`config.mk`:
```
export PLATFORM = ihp-sg13g2
export DESIGN_NAME = directory_bus_arbiter_flat
export DESIGN_NICKNAME = d
export VERILOG_FILES = /design/src/rtl/directory_bus_arbiter_if.sv /design/src/rtl/directory_bus_arbiter.sv /design/src/flat_wrapper.sv
export SDC_FILE = /design/constraint.sdc
export NUM_CORES = 1
export LEC_CHECK = 0
export BUFFER_PORTS_ARGS = -buffer_cell sg13g2_buf_4
export CORE_MARGIN = 22
export CORE_UTILIZATION = 50
export DETAILED_ROUTE_END_ITERATION = 16
export PLACE_DENSITY = 0.78
export SLEW_MARGIN = 5
export SYNTH_ARGS = -nofsm -noshare
export SYNTH_HDL_FRONTEND = slang
export SYNTH_SLANG_ARGS = --single-unit
```
`constraint.sdc`:
```
create_clock -name clock -period 1.1 [get_ports clock]
set_clock_uncertainty 0.05 [all_clocks]
set_input_delay 0.11 -clock clock [delete_from_list [all_inputs] [get_ports clock]]
set_output_delay 0.11 -clock clock [all_outputs]
set_load 0.005 [all_outputs]
```
`src/rtl/directory_bus_arbiter_if.sv`:
```
// rtl/directory_bus_arbiter_if.sv - requester/directory bus bundle for the directory bus arbiter
interface directory_bus_arbiter_if #(
  parameter int NREQ = 4,
  parameter int IDW  = 2
);

  // requester side
  logic [NREQ-1:0]   req;
  logic [3*NREQ-1:0] req_bus;
  logic [NREQ-1:0]   gnt;

  // directory side
  logic              dir_valid;
  logic [2:0]        dir_bus;
  logic [IDW-1:0]    dir_src;
  logic              dir_done;
  logic [2:0]        dir_signal;

  // reply routing and debug
  logic              rsp_valid;
  logic [2:0]        rsp_signal;
  logic [IDW-1:0]    rsp_dst;
  logic              timeout_err;
  logic [2:0]        state_out;

  // arbiter view
  modport slave (
    input  req, req_bus, dir_done, dir_signal,
    output gnt, dir_valid, dir_bus, dir_src,
           rsp_valid, rsp_signal, rsp_dst, timeout_err, state_out
  );

  // view of the cache controllers and directory that surround the arbiter
  modport master (
    output req, req_bus, dir_done, dir_signal,
    input  gnt, dir_valid, dir_bus, dir_src,
           rsp_valid, rsp_signal, rsp_dst, timeout_err, state_out
  );

endinterface

```
`src/rtl/directory_bus_arbiter.sv`:
```
// rtl/directory_bus_arbiter.sv - round-robin arbiter sharing one directory among NREQ cache controllers
module directory_bus_arbiter #(
  parameter int NREQ    = 4,
  parameter int IDW     = 2,
  parameter int TIMEOUT = 15
) (
  input  logic                        clock,
  input  logic                        reset,
  directory_bus_arbiter_if.slave      bus
);

  localparam int CW = $clog2(TIMEOUT + 1);

  typedef enum logic [2:0] {
    S_IDLE  = 3'd0,
    S_ISSUE = 3'd1,
    S_WAIT  = 3'd2,
    S_RESP  = 3'd3
  } state_t;

  state_t          state;
  logic [IDW-1:0]  ptr;
  logic [IDW-1:0]  win;
  logic [CW-1:0]   cnt;

  logic [2:0]      codes [NREQ];
  logic [NREQ-1:0] elig;

  logic            pick_found;
  logic [IDW-1:0]  pick_idx;
  logic [2:0]      pick_code;
  logic [IDW-1:0]  scan_idx;
  logic [IDW-1:0]  next_ptr;

  // Unpack the per-requester bus codes; only read miss, write miss and write-back compete.
  for (genvar g = 0; g < NREQ; g++) begin : g_unpack
    assign codes[g] = bus.req_bus[3*g +: 3];
    assign elig[g]  = bus.req[g] && (codes[g] != 3'd0) && (codes[g] <= 3'd3);
  end

  // Round-robin scan from ptr; walking offsets high-to-low lets the nearest eligible slot win.
  always_comb begin
    pick_found = 1'b0;
    pick_idx   = '0;
    pick_code  = '0;
    scan_idx   = '0;
    for (int k = NREQ - 1; k >= 0; k--) begin
      scan_idx = IDW'((int'(ptr) + k) % NREQ);
      if (elig[scan_idx]) begin
        pick_found = 1'b1;
        pick_idx   = scan_idx;
        pick_code  = codes[scan_idx];
      end
    end
  end

  // Pointer moves just past the winner so it gets lowest priority next round.
  always_comb begin
    next_ptr = (win == IDW'(NREQ - 1)) ? '0 : win + 1'b1;
  end

  assign bus.state_out = state;

  // Transaction FSM: pick, issue to directory, wait for reply or watchdog, route reply.
  always_ff @(posedge clock or negedge reset) begin
    if (!reset) begin
      state           <= S_IDLE;
      ptr             <= '0;
      win             <= '0;
      cnt             <= '0;
      bus.gnt         <= '0;
      bus.dir_valid   <= 1'b0;
      bus.dir_bus     <= '0;
      bus.dir_src     <= '0;
      bus.rsp_valid   <= 1'b0;
      bus.rsp_signal  <= '0;
      bus.rsp_dst     <= '0;
      bus.timeout_err <= 1'b0;
    end else begin
      bus.dir_valid <= 1'b0;
      bus.rsp_valid <= 1'b0;
      case (state)
        S_IDLE: begin
          if (pick_found) begin
            win           <= pick_idx;
            bus.gnt       <= NREQ'(1) << pick_idx;
            bus.dir_valid <= 1'b1;
            bus.dir_bus   <= pick_code;
            bus.dir_src   <= pick_idx;
            state         <= S_ISSUE;
          end
        end
        S_ISSUE: begin
          cnt   <= '0;
          state <= S_WAIT;
        end
        S_WAIT: begin
          // A reply arriving on the expiring cycle still counts as a normal reply.
          if (bus.dir_done) begin
            bus.rsp_valid  <= 1'b1;
            bus.rsp_signal <= bus.dir_signal;
            bus.rsp_dst    <= win;
            state          <= S_RESP;
          end else if (cnt == CW'(TIMEOUT - 1)) begin
            bus.rsp_valid   <= 1'b1;
            bus.rsp_signal  <= 3'd7;
            bus.rsp_dst     <= win;
            bus.timeout_err <= 1'b1;
            state           <= S_RESP;
          end else begin
            cnt <= cnt + 1'b1;
          end
        end
        S_RESP: begin
          bus.gnt <= '0;
          ptr     <= next_ptr;
          state   <= S_IDLE;
        end
        default: state <= S_IDLE;
      endcase
    end
  end

endmodule

```
`src/flat_wrapper.sv`:
```
// flat-port wrapper written by rule: the top's interface ports become plain ports
module directory_bus_arbiter_flat 
#(
  parameter int NREQ    = 4,
  parameter int IDW     = 2,
  parameter int TIMEOUT = 15
)
  (clock, reset, bus_req, bus_req_bus, bus_dir_done, bus_dir_signal, bus_gnt, bus_dir_valid, bus_dir_bus, bus_dir_src, bus_rsp_valid, bus_rsp_signal, bus_rsp_dst, bus_timeout_err, bus_state_out);
  directory_bus_arbiter_if #(.NREQ(NREQ), .IDW(IDW)) bus_i ();
  input  logic clock;
  input  logic reset;
  input wire logic [$bits(bus_i.req)-1:0] bus_req;
  input wire logic [$bits(bus_i.req_bus)-1:0] bus_req_bus;
  input wire logic [$bits(bus_i.dir_done)-1:0] bus_dir_done;
  input wire logic [$bits(bus_i.dir_signal)-1:0] bus_dir_signal;
  output wire logic [$bits(bus_i.gnt)-1:0] bus_gnt;
  output wire logic [$bits(bus_i.dir_valid)-1:0] bus_dir_valid;
  output wire logic [$bits(bus_i.dir_bus)-1:0] bus_dir_bus;
  output wire logic [$bits(bus_i.dir_src)-1:0] bus_dir_src;
  output wire logic [$bits(bus_i.rsp_valid)-1:0] bus_rsp_valid;
  output wire logic [$bits(bus_i.rsp_signal)-1:0] bus_rsp_signal;
  output wire logic [$bits(bus_i.rsp_dst)-1:0] bus_rsp_dst;
  output wire logic [$bits(bus_i.timeout_err)-1:0] bus_timeout_err;
  output wire logic [$bits(bus_i.state_out)-1:0] bus_state_out;
  assign bus_i.req = bus_req;
  assign bus_i.req_bus = bus_req_bus;
  assign bus_i.dir_done = bus_dir_done;
  assign bus_i.dir_signal = bus_dir_signal;
  assign bus_gnt = bus_i.gnt;
  assign bus_dir_valid = bus_i.dir_valid;
  assign bus_dir_bus = bus_i.dir_bus;
  assign bus_dir_src = bus_i.dir_src;
  assign bus_rsp_valid = bus_i.rsp_valid;
  assign bus_rsp_signal = bus_i.rsp_signal;
  assign bus_rsp_dst = bus_i.rsp_dst;
  assign bus_timeout_err = bus_i.timeout_err;
  assign bus_state_out = bus_i.state_out;
  directory_bus_arbiter #(.NREQ(NREQ), .IDW(IDW), .TIMEOUT(TIMEOUT)) u_core (.clock(clock), .reset(reset), .bus(bus_i));
endmodule
```
`ihp-sg13g2_excerpts/config.mk`:
```
# Some lines of ihp-sg13g2/config.mk
# A value set with ?= is a default, which the design's own settings replace.
export DONT_USE_CELLS += \
sg13g2_lgcp_1 \
sg13g2_sighold \
sg13g2_slgcp_1 \
sg13g2_dfrbp_2
export IO_PLACER_V ?= Metal2
export IO_PLACER_H ?= Metal3
export CORE_MARGIN ?= 17.5
export PLACE_DENSITY ?= 0.65
export MIN_ROUTING_LAYER    ?= Metal2
export MAX_ROUTING_LAYER    ?= Metal5
```
`ihp-sg13g2_excerpts/tech.lef`:
```
# Some lines of ihp-sg13g2/lef/sg13g2_tech.lef
LAYER Metal2
  TYPE ROUTING ;
  DIRECTION VERTICAL ;
  PITCH 0.48 ;
  WIDTH 0.20 ;
END Metal2
LAYER Metal3
  TYPE ROUTING ;
  DIRECTION HORIZONTAL ;
  PITCH 0.42 ;
  WIDTH 0.20 ;
END Metal3
LAYER Metal4
  TYPE ROUTING ;
  DIRECTION VERTICAL ;
  PITCH 0.48 ;
  WIDTH 0.20 ;
END Metal4
LAYER Metal5
  TYPE ROUTING ;
  DIRECTION HORIZONTAL ;
  PITCH 0.42 ;
  WIDTH 0.20 ;
END Metal5
# Some lines of ihp-sg13g2/lef/sg13g2_stdcell.lef
SITE CoreSite
  CLASS CORE ;
  SIZE 0.48 BY 3.78 ;
END CoreSite
```
`ihp-sg13g2_excerpts/setRC.tcl`:
```
# Some lines of ihp-sg13g2/setRC.tcl
# kohm/um and pF/um, for estimates until the routed wires are extracted.
set_layer_rc -layer Metal2 -resistance 2.53519E-03 -capacitance 1.69121E-04
set_layer_rc -layer Metal3 -resistance 1.54329E-03 -capacitance 1.82832E-04
set_layer_rc -layer Metal4 -resistance 6.31424E-04 -capacitance 1.66454E-04
set_layer_rc -layer Metal5 -resistance 6.84051E-04 -capacitance 8.57431E-05
set_wire_rc -signal -resistance 2.07259E-03 -capacitance 1.73072E-04
set_wire_rc -clock -resistance 2.48603E-03 -capacitance 1.44812E-04
```
`ihp-sg13g2_excerpts/cells.lib`:
```
/* Excerpt of the cell library that the flow read, with its values unchanged. Cells: for some kinds
   of gate, the type with the most total area after synthesis of run 1. It also covers part of the
   worst setup path after synthesis of run 1. Delay tables are given for some arcs of that path.
   Where several tables fit an arc's edges, the slowest sets its delay; tables that set no delay on
   this path are left out. Other cells, attributes and tables are omitted. */
/* ihp-sg13g2/lib/sg13g2_stdcell_typ_1p20V_25C.lib */
library (sg13g2_stdcell_typ_1p20V_25C) {
  delay_model : table_lookup;
  capacitive_load_unit (1,pf);
  leakage_power_unit : "1pW";
  time_unit : "1ns";
  voltage_unit : "1V";
  input_threshold_pct_fall : 50;
  input_threshold_pct_rise : 50;
  nom_temperature : 25;
  nom_voltage : 1.2;
  output_threshold_pct_fall : 50;
  output_threshold_pct_rise : 50;
  slew_lower_threshold_pct_fall : 20;
  slew_lower_threshold_pct_rise : 20;
  slew_upper_threshold_pct_fall : 80;
  slew_upper_threshold_pct_rise : 80;
  operating_conditions (sg13g2_stdcell_typ_1p20V_25C) {
    process : 1;
    temperature : 25;
    voltage : 1.2;
  }
  lu_table_template (TIMING_DELAY_7x7ds1) {
    variable_1 : input_net_transition;
    variable_2 : total_output_net_capacitance;
  }
  cell (sg13g2_a21oi_1) {
    area : 9.072;
    cell_leakage_power : 114.477;
    pin (Y) {
      direction : "output";
      function : "!((A1*A2)+B1)";
      max_capacitance : 0.3;
    }
    pin (A1) {
      direction : "input";
      capacitance : 0.00301392;
      rise_capacitance : 0.00298592;
      fall_capacitance : 0.00304192;
    }
    pin (A2) {
      direction : "input";
      capacitance : 0.00304949;
      rise_capacitance : 0.00309582;
      fall_capacitance : 0.00300316;
    }
    pin (B1) {
      direction : "input";
      capacitance : 0.00287829;
      rise_capacitance : 0.0029488;
      fall_capacitance : 0.00280779;
    }
  }
  cell (sg13g2_buf_4) {
    area : 14.5152;
    pin (X) {
      direction : "output";
      function : "A";
      max_capacitance : 1.2;
      timing () {
        related_pin : "A";
        timing_sense : positive_unate;
        timing_type : combinational;
        cell_rise (TIMING_DELAY_7x7ds1) {
          index_1 ("0.0186, 0.0966, 0.174, 0.3294, 0.6408, 1.263, 2.5074");
          index_2 ("0.001, 0.0936, 0.156, 0.2592, 0.432, 0.72, 1.2");
          values ( \
            "0.0708627, 0.146472, 0.190494, 0.262318, 0.382614, 0.582578, 0.915767", \
            "0.112562, 0.189354, 0.233147, 0.305124, 0.425221, 0.625319, 0.958699", \
            "0.142069, 0.221334, 0.264958, 0.336668, 0.456993, 0.657009, 0.989728", \
            "0.186016, 0.270647, 0.313167, 0.384914, 0.504516, 0.704125, 1.03711", \
            "0.250398, 0.343617, 0.387176, 0.458528, 0.576566, 0.774763, 1.10751", \
            "0.343592, 0.452729, 0.497676, 0.567669, 0.685707, 0.882699, 1.21466", \
            "0.476174, 0.609273, 0.659483, 0.731131, 0.84833, 1.04444, 1.3752" \
          );
        }
      }
    }
    pin (A) {
      direction : "input";
      capacitance : 0.00370215;
      rise_capacitance : 0.0038592;
      fall_capacitance : 0.00354511;
    }
  }
  cell (sg13g2_dfrbpq_1) {
    area : 48.9888;
    cell_leakage_power : 510.516;
    pin (Q) {
      direction : "output";
      function : "IQ";
      max_capacitance : 0.3;
    }
    pin (CLK) {
      direction : "input";
      capacitance : 0.00276968;
      rise_capacitance : 0.00296935;
      fall_capacitance : 0.00253673;
    }
    pin (D) {
      direction : "input";
      capacitance : 0.00141962;
      rise_capacitance : 0.00140953;
      fall_capacitance : 0.00142972;
    }
    pin (RESET_B) {
      direction : "input";
      capacitance : 0.00508666;
      rise_capacitance : 0.00509659;
      fall_capacitance : 0.00507838;
    }
    ff (IQ,IQN) {
      clear : "RESET_B'";
      clocked_on : "CLK";
      next_state : "D";
    }
  }
  cell (sg13g2_mux2_1) {
    area : 18.144;
    cell_leakage_power : 246.339;
    pin (X) {
      direction : "output";
      function : "(!S*A0)+(S*A1)";
      max_capacitance : 0.3;
    }
    pin (A0) {
      direction : "input";
      capacitance : 0.00278055;
      rise_capacitance : 0.00282301;
      fall_capacitance : 0.00273808;
    }
    pin (A1) {
      direction : "input";
      capacitance : 0.00288461;
      rise_capacitance : 0.0029269;
      fall_capacitance : 0.00284232;
    }
    pin (S) {
      direction : "input";
      capacitance : 0.00505031;
      rise_capacitance : 0.00509659;
      fall_capacitance : 0.00500403;
    }
  }
  cell (sg13g2_nand3_1) {
    area : 9.072;
    pin (Y) {
      direction : "output";
      function : "!(A*B*C)";
      max_capacitance : 0.3;
      timing () {
        related_pin : "B";
        timing_sense : negative_unate;
        timing_type : combinational;
        cell_fall (TIMING_DELAY_7x7ds1) {
          index_1 ("0.0186, 0.0966, 0.174, 0.3294, 0.6408, 1.263, 2.5074");
          index_2 ("0.001, 0.0234, 0.039, 0.0648, 0.108, 0.18, 0.3");
          values ( \
            "0.0533148, 0.188643, 0.281644, 0.435409, 0.692412, 1.12095, 1.83511", \
            "0.0793009, 0.223065, 0.316535, 0.470481, 0.727995, 1.15692, 1.87092", \
            "0.0964369, 0.254611, 0.349713, 0.504202, 0.761771, 1.19054, 1.9057", \
            "0.119542, 0.308527, 0.411013, 0.569884, 0.82877, 1.25777, 1.97299", \
            "0.151558, 0.395689, 0.514605, 0.689952, 0.960926, 1.39386, 2.10871", \
            "0.19783, 0.52577, 0.675432, 0.886294, 1.19177, 1.65365, 2.38264", \
            "0.268195, 0.709684, 0.911292, 1.18024, 1.55747, 2.09096, 2.88425" \
          );
        }
      }
    }
    pin (A) {
      direction : "input";
      capacitance : 0.00287977;
      rise_capacitance : 0.00291574;
      fall_capacitance : 0.0028438;
    }
    pin (B) {
      direction : "input";
      capacitance : 0.00300949;
      rise_capacitance : 0.00311491;
      fall_capacitance : 0.00290407;
    }
    pin (C) {
      direction : "input";
      capacitance : 0.00297917;
      rise_capacitance : 0.00310025;
      fall_capacitance : 0.00285809;
    }
  }
  cell (sg13g2_o21ai_1) {
    area : 9.072;
    cell_leakage_power : 126.64;
    pin (Y) {
      direction : "output";
      function : "!((A1+A2)*B1)";
      max_capacitance : 0.3;
      timing () {
        related_pin : "B1";
        timing_sense : negative_unate;
        timing_type : combinational;
        when : "(!A1 * A2)";
        cell_rise (TIMING_DELAY_7x7ds1) {
          index_1 ("0.0186, 0.0966, 0.174, 0.3294, 0.6408, 1.263, 2.5074");
          index_2 ("0.001, 0.0234, 0.039, 0.0648, 0.108, 0.18, 0.3");
          values ( \
            "0.0262113, 0.103863, 0.156151, 0.242507, 0.386914, 0.627693, 1.0289", \
            "0.049992, 0.147256, 0.200681, 0.287231, 0.43188, 0.672791, 1.0747", \
            "0.0625123, 0.18345, 0.241251, 0.329751, 0.474512, 0.715363, 1.11694", \
            "0.0802571, 0.241576, 0.311932, 0.411152, 0.56194, 0.803997, 1.20556", \
            "0.103777, 0.328262, 0.421662, 0.547293, 0.722422, 0.979961, 1.38616", \
            "0.13537, 0.446501, 0.576663, 0.744918, 0.972709, 1.28196, 1.72688", \
            "0.176977, 0.604649, 0.788552, 1.02673, 1.33513, 1.7471, 2.29607" \
          );
        }
      }
    }
    pin (A1) {
      direction : "input";
      capacitance : 0.00337155;
      rise_capacitance : 0.00346418;
      fall_capacitance : 0.00327892;
    }
    pin (A2) {
      direction : "input";
      capacitance : 0.0033406;
      rise_capacitance : 0.00352754;
      fall_capacitance : 0.00315366;
    }
    pin (B1) {
      direction : "input";
      capacitance : 0.00320963;
      rise_capacitance : 0.00329962;
      fall_capacitance : 0.00311964;
    }
  }
}
```
-- Cells and area after synthesis of run 1, for the excerpt's cell types
- cells by type (library cell ; count ; area of all instances (um^2)):
    dfrbpq_1 ; 24 ; 1175.7
    a21oi_1 ; 19 ; 172.4
    o21ai_1 ; 19 ; 172.4
    mux2_1 ; 8 ; 145.2
    nand3_1 ; 13 ; 117.9
    buf_4 ; 4 ; 58.1
    types not in the excerpt (26) ; 120 ; 1150.0
    all cells ; 207 ; 2991.6

-- Worst setup path after synthesis of run 1, arc by arc
No wires, ideal clock.
- path kind: reg-to-reg
- clock arrival at the launching flip-flop: 0.0000 ns
- arc by arc (library cell ; pins ; transitions ; slew at the input (ns) ; load capacitance (pF) ; cell delay (ns) ; arrival at the output (ns)):
    dfrbpq_1 ; CLK to Q ; rise to rise ; 0.0000 ; 0.0087 ; 0.1698 ; 0.1698
    buf_8 ; A to X ; rise to rise ; 0.0467 ; 0.0307 ; 0.0812 ; 0.2510
    buf_4 ; A to X ; rise to rise ; 0.0299 ; 0.0331 ; 0.1032 ; 0.3541
    buf_1 ; A to X ; rise to rise ; 0.0500 ; 0.0316 ; 0.1518 ; 0.5060
    nand4_1 ; A to Y ; rise to fall ; 0.1368 ; 0.0031 ; 0.1112 ; 0.6172
    o21ai_1 ; B1 to Y ; fall to rise ; 0.0904 ; 0.0062 ; 0.0704 ; 0.6876
    nand3_1 ; B to Y ; rise to fall ; 0.1047 ; 0.0025 ; 0.0906 ; 0.7782
    and3_1 ; C to X ; fall to fall ; 0.0646 ; 0.0030 ; 0.0970 ; 0.8752
    a22oi_1 ; B2 to Y ; fall to rise ; 0.0233 ; 0.0014 ; 0.0530 ; 0.9282
- arrival: 0.9282 ns
- required time: 0.9207 ns
- setup slack: -0.0075 ns

==> reports/summary.txt, run 1 <==
Detail Placement HPWL: 5324 um
Fraction of layout cells with a size suffix above 1: 25.49%
Die H: 121.4 um
Final hold viol count: 0
Critical R2R Launch: u_core.ptr[1]
Hold Buf Count CTS: 0
Nature of the critical path endpoint: register
Starting Density: 51.53%
Synth Flop Type: dfrbpq_1
CP startpoint: u_core.ptr[1]
CP max stage cell: dfrbpq_2
Max incr delay on CP: 0.25 ns
FF-to-FF End: u_core.bus.dir_bus[0]
DR WL/cell: 21.54 um
1st-iter DRT viols: 134
Cell row count: 20
Synthesized cell area: 2992 um^2
Worst setup path endpoint: u_core.bus.dir_bus[0]
Final worst-path setup slack: -0.03445 ns
Max frequency: 881.5 MHz
Yosys top cell area share: 39.30%
Die area: 14,730 um^2
Max_cap viols: 0
Dpl cell area: 3845 um^2
Worst-margin pin slew: 0.2131 ns
Final instance area: 4039 um^2
Leakage Power: 133.0 nW
Max VDD drop: 6.801 mV
Clk Latency, worst-skew pair: 0.19 ns
Via count: 1,762
Core Box Area: 5806 um^2
Synthesized flop and latch total: 24
Most frequent cell after synthesis: dfrbpq_1
Total Wirelength: 6591 um
Num ports: 42
Clock root buffer: buf_4
Grt ovf: 0
Outcome: complete, but fails checks
Syn avg cell area: 14.45 um^2
Critical path class: reg -> reg
Nets: 330
Die Width: 121.4 um
1st-pass router iterations: 4
Post-synthesis sequential area ratio: 39.30%
WHS: 0.05430 ns
Post-Route Utilization: 69.56%
First-pass GRT wire length: 10,660 um
R2R Setup Slk: -0.03 ns
Synth area leaders: dfrbpq_1, a21oi_1, o21ai_1
Final-report max-slew violation count: 0
N_diodes: 0
Slew HR: 91.50%
Residual DRC: 0
Antenna-violating nets left: 0
GRT Resource Usage Total: 6.432%
Largest net degree at the start of global routing: 9
Unrepaired setup endpoints after global routing: yes
CP max FO: 7
CTS buffer count: 5
Post-Synthesis Cells: 207
Vias/cell: 5.758
CTS sink cnt: 24
Initial antenna violation count: 0
Failing checks: setup timing
Worst r2r path cells: 7
Fin crit period: 1.134 ns
Area leader, netlist: dfrbpq_1
Period Utilization, post-route: 103.1%
Cells along the critical path: buf_8, buf_2, nand4_1, o21ai_1, nand3_1, and3_1, a22oi_1
H-Tree Depth: 2
CTS tree: built
Startpoint Class: register
Worst Hold Class: in -> reg
Synthesis Warnings: 1
Pins over their fanout limit: 0
Req. time, crit path: 1.11 ns
Well Taps: 0
Routability cong.: 0.4981
PwrDens: 945.9 nW/um^2
WP data arrival: 1.15 ns
Synth cell count leaders: dfrbpq_1, a21oi_1, o21ai_1, inv_1, nand2_1
# setup viols final: 2
Worst-path clk slew: 0.04 ns
PortBufs: 39
Clk buf depth: 2
Area Growth Syn to Fin: 34.99%
Vias in the first global route: 1,746
Synth cell types: 32
## stage by stage
step	TNS [ns]	worst slack, ns	power (mW)	instances
floorplan	0	0.0001654	2.723	208
global placement	-0.7344	-0.1250	3.336	294
detailed placement	-0.8900	-0.1729	3.370	294
CTS	-0.06231	-0.01949	3.742	300
global route	-0.5906	-0.1240	4.066	306
finish	-0.04416	-0.03445	3.821	306
## metal layers
layer | vias to the layer above | track usage, % | wire, um
Metal2 | 767 | 17.60 | 3643
Metal1 | 937 | - | -
Metal5 | - | 0 | 0
Metal3 | 58 | 9.247 | 2603
Metal4 | 0 | 0 | 344
## report_power, final
| part | switching [mW] | internal (mW) |
|---|---|---|
| Combinational | 0.780 | 0.869 |
| Sequential | 0.178 | 1.65 |
| Clock | 0.172 | 0.167 |
| Total | 1.13 | 2.69 |
## worst max-delay path: cells and delay by family (launching register included)
| kind | cells | cell delay [ns] |
|---|---|---|
| and+or+nand+nor | 3 | 0.35 |
| DFF | 1 | 0.25 |
| buffers and inverters | 2 | 0.20 |
| AOI/OAI and AO/OA | 2 | 0.17 |
## layout by cell type, fill, tap and decap left out, types with 6 or more instances in the layout
cell,instances
nand4_1,6
a22oi_1,9
nand2_1,17
inv_1,17
nor3_1,6
o21ai_1,19
mux2_1,8
a21oi_1,16
dfrbpq_1,23
buf_1,53
nand3_1,13
buf_2,10
nand2b_1,6
nor2b_2,6
nor2_1,10
buf_4,45
## area by class of cell
type	count	area, um^2
clock buffers	5	72.58
fillers	310	1767
inverters	19	107.1
multi-input cells	151	1564
flip-flops and latches	24	1178
tie cells	2	14.52
repair buffers	105	1103
## kinds of logic after synthesis
logic type             share of synthesized area [%]
AO/OA/AOI/OAI                                  18.06
XOR/XNOR                                      0.9704
buffers and inverters                          9.097
flip-flops                                     39.30
multiplexers                                   4.852
other                                         0.2426
AND/OR/NAND/NOR                                27.47
## flip-flops by register name, indices dropped and copies added, names as in the netlist
name	flops
u_core.bus.gnt	4
u_core.cnt	4
u_core.bus.rsp_signal	3
u_core.bus.dir_bus	2
u_core.bus.dir_src	2
u_core.bus.rsp_dst	2
u_core.bus.state_out	2
u_core.ptr	2
u_core.bus.dir_valid	1
u_core.bus.rsp_valid	1
u_core.bus.timeout_err	1
## worst min path at each step
stage,slack [ns],end,cells past startpoint,start
2_1_floorplan,0.16,u_core.bus.dir_bus[0],0,reset
3_3_place_gp,0.23,u_core.bus.timeout_err,1,u_core.bus.timeout_err
3_5_place_dp,0.23,u_core.bus.rsp_signal[1],2,u_core.bus.rsp_signal[1]
4_1_cts,0.04,u_core.bus.rsp_signal[0],3,bus_dir_signal[0]
5_1_grt,0.04,u_core.bus.rsp_signal[0],3,bus_dir_signal[0]
6_report,0.05,u_core.bus.rsp_signal[0],3,bus_dir_signal[0]
## repair_timing
item                                   CTS  global route
resized for setup                        4             7
setup buffers                            1             6
gates cloned                             0             0
endpoints found under the hold margin    0             0
setup endpoints to repair                5             9
pin swaps                                3             5
Note: power is estimated with default switching activity, not from simulation.
==> run 2: changes to the inputs <==
--- a/config.mk
+++ b/config.mk
@@ -6,10 +6,12 @@
 export NUM_CORES = 1
 export LEC_CHECK = 0
 export BUFFER_PORTS_ARGS = -buffer_cell sg13g2_buf_4
+export CELL_PAD_IN_SITES_DETAIL_PLACEMENT = 0
+export CELL_PAD_IN_SITES_GLOBAL_PLACEMENT = 1
 export CORE_MARGIN = 22
-export CORE_UTILIZATION = 50
+export CORE_UTILIZATION = 38
 export DETAILED_ROUTE_END_ITERATION = 16
-export PLACE_DENSITY = 0.78
+export PLACE_DENSITY_LB_ADDON = 0.1
 export SLEW_MARGIN = 5
 export SYNTH_ARGS = -nofsm -noshare
 export SYNTH_HDL_FRONTEND = slang
==> reports/summary.txt, run 2 (synthesis results as in run 1) <==
Vias in the first global route: 1,762 (+0.92%)
WHS: 0.04799 ns (-0.006309 ns)
Worst-margin pin slew: 0.2383 ns (+0.02524 ns)
Fraction of layout cells with a size suffix above 1: 25.83% (+0.34 points)
Final-report max-slew violation count: 0 (unchanged)
DR WL/cell: 23.43 um (+8.8%)
Hold path start: bus_dir_signal[1]
N_diodes: 0 (unchanged)
H-Tree Depth: 2 (unchanged)
Commonest non-fill, non-tap cell in the layout: buf_1
Failing checks: setup timing
Via count: 1,761 (-0.057%)
Nature of the critical path endpoint: register
Clk Latency, worst-skew pair: 0.19 ns (about the same)
Placed Cells: 289 (-1.7%)
Worst-path clk slew: 0.05 ns (about the same)
Antenna-violating nets left: 0 (unchanged)
Clk buf depth: 2 (unchanged)
Unrepaired setup endpoints after global routing: yes
Hold Buf Count CTS: 0 (unchanged)
Routability cong.: 0.5072 (+1.8%)
Cell row count: 23 (+15%)
1st-iter DRT viols: 77 (-43%)
Worst Hold Class: in -> reg
CP max FO: 6 (-1)
GRT Resource Usage Total: 5.617% (-0.82 points)
Grt ovf: 0 (unchanged)
Tot Pwr: 3.924 mW (+2.7%)
Die H: 132.7 um (+9.4%)
DR WL Metal3: 2738 um (+5.2%)
Hold Path Cell Cnt: 3 (unchanged)
CTS tree: built
FF-to-FF End: u_core.bus.dir_bus[1]
R2R Setup Slk: -0.06 ns (-0.02 ns)
Largest net degree at the start of global routing: 9 (unchanged)
Initial antenna violation count: 0 (unchanged)
Final std cells w/o fill: 302 (-1.3%)
Die area: 17,620 um^2 (+20%)
CTS sink cnt: 24 (unchanged)
WHS Endpoint: u_core.bus.rsp_signal[1]
Vias/cell: 5.831 (+1.3%)
CTS buffer count: 5 (unchanged)
Final worst-path setup slack: -0.05552 ns (-0.02107 ns)
Top Registers: u_core.bus.gnt (4), u_core.cnt (4), u_core.bus.rsp_signal (3)
Fin crit period: 1.156 ns (+0.02107 ns)
Worst r2r path cells: 8 (+1)
Pins over their fanout limit: 0 (unchanged)
Final hold viol count: 0 (unchanged)
Residual DRC: 0 (unchanged)
Detail Placement HPWL: 5779 um (+8.5%)
1st-pass router iterations: 4 (unchanged)
WP data arrival: 1.17 ns (+0.02 ns)
PwrDens: 971.0 nW/um^2 (+2.7%)
Critical R2R Launch: u_core.ptr[1]
Core Box Area: 7679 um^2 (+32%)
Critical path class: reg -> reg
Max VDD drop: 18.33 mV (+170%)
Period Utilization, post-route: 105.0% (+1.9 points)
Max frequency: 865.4 MHz (-1.8%)
Most frequent cells in the layout: buf_1, buf_4, dfrbpq_1, o21ai_1
Wire length on Metal2: 4209 um (+16%)
Metal4 routed wirelength: 129 um (-63%)
# setup viols final: 5 (+3)
PortBufs: 39 (unchanged)
Num ports: 42 (unchanged)
Startpoint Class: register
Area Growth Syn to Fin: 35.05% (about the same)
Nets: 326 (-1.2%)
Well Taps: 0 (unchanged)
Req. time, crit path: 1.11 ns (about the same)
Outcome: complete, but fails checks
Starting Density: 38.97% (-13 points)
First-pass GRT wire length: 11,220 um (+5.3%)
Leakage Power: 249.5 nW (+88%)
Die Width: 132.7 um (+9.4%)
Clock root buffer: buf_4
Max_cap viols: 0 (unchanged)
Total Wirelength: 7077 um (+7.4%)
Slew HR: 90.50% (-1.0 points)
[run 2: layout make-up]
type	instances	area, um^2
Fill cell	465	3638
Multi-Input combinational cell	151	1571
Sequential cell	24	1179
Timing Repair Buffer	101	1092
Inverter	19	110.7
Clock buffer	5	72.58
Tie cell	2	14.52
[run 2: worst max-delay path: stages, from the launching register on]
cell,delay (ns)
dfrbpq_2,0.25
buf_1,0.10
a21oi_2,0.04
buf_1,0.09
nand3_1,0.04
and4_1,0.14
inv_1,0.05
a221oi_1,0.18
a22oi_1,0.09
[run 2: how the worst max path moves through the flow]
| stage | startpoint | end | slack (ns) | cells after the start |
|---|---|---|---|---|
| 2_1_floorplan | bus_req[1] | u_core.bus.gnt[1] | 0.0002 | 8 |
| 3_3_place_gp | bus_req_bus[3] | u_core.bus.gnt[0] | -0.12 | 8 |
| 3_5_place_dp | bus_req[1] | u_core.bus.gnt[3] | -0.13 | 9 |
| 4_1_cts | u_core.ptr[1] | u_core.bus.dir_bus[0] | -0.03 | 8 |
| 5_1_grt | u_core.ptr[1] | u_core.bus.gnt[3] | -0.11 | 7 |
| 6_report | u_core.ptr[1] | u_core.bus.dir_bus[1] | -0.06 | 8 |
[run 2: power breakdown]
| part | internal (mW) | switching [mW] |
|---|---|---|
| clock | 0.168 | 0.185 |
| combinational | 0.914 | 0.810 |
| sequential | 1.66 | 0.189 |
| total | 2.74 | 1.18 |
[run 2: metrics by stage]
step,worst slack (ns),utilization [%],TNS [ns],instance area (um^2)
3_3_place_gp,-0.1183,50.12,-0.8432,3848
5_1_grt,-0.1129,52.62,-0.6197,4041
3_5_place_dp,-0.1322,50.12,-0.9533,3848
6_report,-0.05552,52.62,-0.1559,4041
2_1_floorplan,0.0001654,-,0,3001
4_1_cts,-0.03154,51.89,-0.08493,3984
[run 2: timing repair]
item                                    in CTS  in global routing
pin swaps                                    4                  4
resized for setup                           11                  2
setup buffers                                2                  6
endpoints found under the setup margin       7                 10
[run 2: metal layers]
metal / vias up / GRT usage, % / share of wire, %
Metal1: 934 / - / -
Metal2: 790 / 15.67 / 59
Metal3: 37 / 7.782 / 39
Metal4: 0 / 0 / 1.8
Metal5: - / 0 / 0
==> run 3: changes to the inputs <==
--- a/config.mk
+++ b/config.mk
@@ -7,9 +7,9 @@
 export LEC_CHECK = 0
 export BUFFER_PORTS_ARGS = -buffer_cell sg13g2_buf_4
 export CELL_PAD_IN_SITES_DETAIL_PLACEMENT = 0
-export CELL_PAD_IN_SITES_GLOBAL_PLACEMENT = 1
+export CELL_PAD_IN_SITES_GLOBAL_PLACEMENT = 2
 export CORE_MARGIN = 22
-export CORE_UTILIZATION = 38
+export CORE_UTILIZATION = 31
 export DETAILED_ROUTE_END_ITERATION = 16
 export PLACE_DENSITY_LB_ADDON = 0.1
 export SLEW_MARGIN = 5
==> constraint.sdc (replaced) <==
create_clock -name clock -period 1.1 [get_ports clock]
set_clock_uncertainty 0.05 [all_clocks]
set_input_delay 0.11 -clock clock [delete_from_list [all_inputs] [get_ports clock]]
set_output_delay 0.11 -clock clock [all_outputs]
set_load 0.01 [all_outputs]
==> reports/summary.txt, run 3 (synthesis results as in run 1) <==
Antenna-violating nets left: 0 (unchanged)
Commonest non-fill, non-tap cell in the layout: buf_1
Die H: 142.2 um (+7.2%)
CTS tree: built
Pins over their fanout limit: 0 (unchanged)
Unrepaired setup endpoints after global routing: yes
Nature of the critical path endpoint: register
Die Width: 142.2 um (+7.2%)
Metal4 routed wirelength: 125 um (-3.1%)
Max frequency: 884.1 MHz (+2.2%)
WP data arrival: 1.15 ns (-0.02 ns)
Critical path class: reg -> reg
Largest net degree at the start of global routing: 9 (unchanged)
DR WL Metal3: 3303 um (+21%)
Fin crit period: 1.131 ns (-0.02442 ns)
Residual DRC: 0 (unchanged)
Die area: 20,230 um^2 (+15%)
Hold Buf Count CTS: 0 (unchanged)
Dpl cell area: 3879 um^2 (+0.80%)
CTS sink cnt: 24 (unchanged)
Num ports: 42 (unchanged)
Clk buf depth: 2 (unchanged)
Hold Path Cell Cnt: 3 (unchanged)
Startpoint Class: register
Final instance area: 4004 um^2 (-0.90%)
Well Taps: 0 (unchanged)
Worst Hold Class: in -> reg
R2R Setup Slk: -0.03 ns (+0.02 ns)
Top Registers: u_core.bus.gnt (4), u_core.cnt (4), u_core.bus.rsp_signal (3)
Detail Placement HPWL: 5981 um (+3.5%)
Failing checks: setup timing
Max_cap viols: 0 (unchanged)
PortBufs: 39 (unchanged)
Wire length on Metal2: 3622 um (-14%)
# setup viols final: 4 (-1)
DR WL/cell: 23.31 um (-0.53%)
Outcome: complete, but fails checks
WHS: 0.04163 ns (-0.006367 ns)
Final worst-path setup slack: -0.03110 ns (+0.02442 ns)
Max VDD drop: 5.754 mV (-69%)
H-Tree Depth: 2 (unchanged)
Worst-path clk slew: 0.04 ns (about the same)
GRT Resource Usage Total: 4.948% (-0.67 points)
Core Box Area: 9253 um^2 (+21%)
N_diodes: 0 (unchanged)
Grt ovf: 0 (unchanged)
Period Utilization, post-route: 102.8% (-2.2 points)
Req. time, crit path: 1.12 ns (about the same)
Most frequent cells in the layout: buf_1, buf_4, dfrbpq_1, o21ai_1, nand2_1
Clk Latency, worst-skew pair: 0.19 ns (about the same)
Final std cells w/o fill: 303 (+0.33%)
First-pass GRT wire length: 11,240 um (+0.20%)
Cell row count: 25 (+8.7%)
Initial antenna violation count: 0 (unchanged)
Clock root buffer: buf_4
CTS buffer count: 5 (unchanged)
Starting Density: 32.33% (-6.6 points)
Leakage Power: 344.0 nW (+38%)
Tot Pwr: 3.845 mW (-2.0%)
Vias in the first global route: 1,814 (+3.0%)
PwrDens: 960.3 nW/um^2 (-1.1%)
Nets: 327 (+0.31%)
Place WS: -0.1588 ns (-0.02654 ns)
Slew HR: 90.34% (-0.16 points)
Worst-margin pin slew: 0.2423 ns (+0.003989 ns)
Total Wirelength: 7063 um (-0.20%)
Worst r2r path cells: 7 (-1)
Via count: 1,733 (-1.6%)
Fill cell count: 609 (+31%)
Routability cong.: 0.5133 (+1.2%)
Vias/cell: 5.719 (-1.9%)
Fraction of layout cells with a size suffix above 1: 25.08% (-0.75 points)
Placed Cells: 297 (+2.8%)
Final hold viol count: 0 (unchanged)
CP max FO: 7 (+1)
Area Growth Syn to Fin: 33.84%
1st-pass router iterations: 4 (unchanged)
1st-iter DRT viols: 77 (unchanged)
Final-report max-slew violation count: 0 (unchanged)
-- run 3: cell count changes in the layout (fill, tap and decap cells not counted), sizes merged --
cell | previous run | this run
buf | 106 | 107
-- run 3: what timing repair did --
action | in CTS | in global routing
pin swaps | 1 | 5
setup endpoints to repair | 6 | 8
resized for setup | 1 | 8
setup buffers | 0 | 2
-- run 3: worst max-delay path, cell delays in order, from the launching register on --
cell	delay, ns
dfrbpq_2	0.24
a21oi_1	0.12
buf_1	0.11
a21o_1	0.09
nor3_1	0.05
or3_1	0.15
a221oi_1	0.13
a22oi_1	0.09
-- run 3: final timing paths --
check                                    startpoint                        to
setup / recovery                      u_core.ptr[1]     u_core.bus.dir_bus[1]
min in group asynchronous                     reset    u_core.bus.timeout_err
setup reg to reg                      u_core.ptr[1]     u_core.bus.dir_bus[1]
hold / removal                    bus_dir_signal[2]  u_core.bus.rsp_signal[2]
max in group asynchronous                     reset         u_core.bus.gnt[0]
hold reg to reg            u_core.bus.rsp_signal[2]  u_core.bus.rsp_signal[2]
-- run 3: where the power goes --
group | switching (mW) | internal [mW]
registers | 0.183 | 1.66
logic | 0.818 | 0.839
clock network | 0.180 | 0.168
total | 1.18 | 2.66
-- run 3: cell type report --
type / count / area [um^2] / area share [%]
tie cells: 2 / 14.52 / 0.3625
multi-input cells: 151 / 1560 / 38.97
inverters: 19 / 108.9 / 2.719
flip-flops and latches: 24 / 1179 / 29.45
clock buffers: 5 / 72.58 / 1.812
repair buffers: 102 / 1069 / 26.69
-- run 3: stage by stage --
step                      TNS [ns]  utilization (%)
after floorplan                  0                -
after global placement     -0.7990            41.92
after detailed placement   -0.9554            41.92
after CTS                  -0.2132            42.73
after global routing       -0.5385            43.27
final                     -0.07673            43.27
-- run 3: metal layers --
layer	global-route usage, %	vias to the layer above	part of all wire (%)
Metal4	0	3	1.8
Metal2	11.81	765	51
Metal3	8.378	31	47
Metal1	-	934	-
Metal5	0	-	0.17
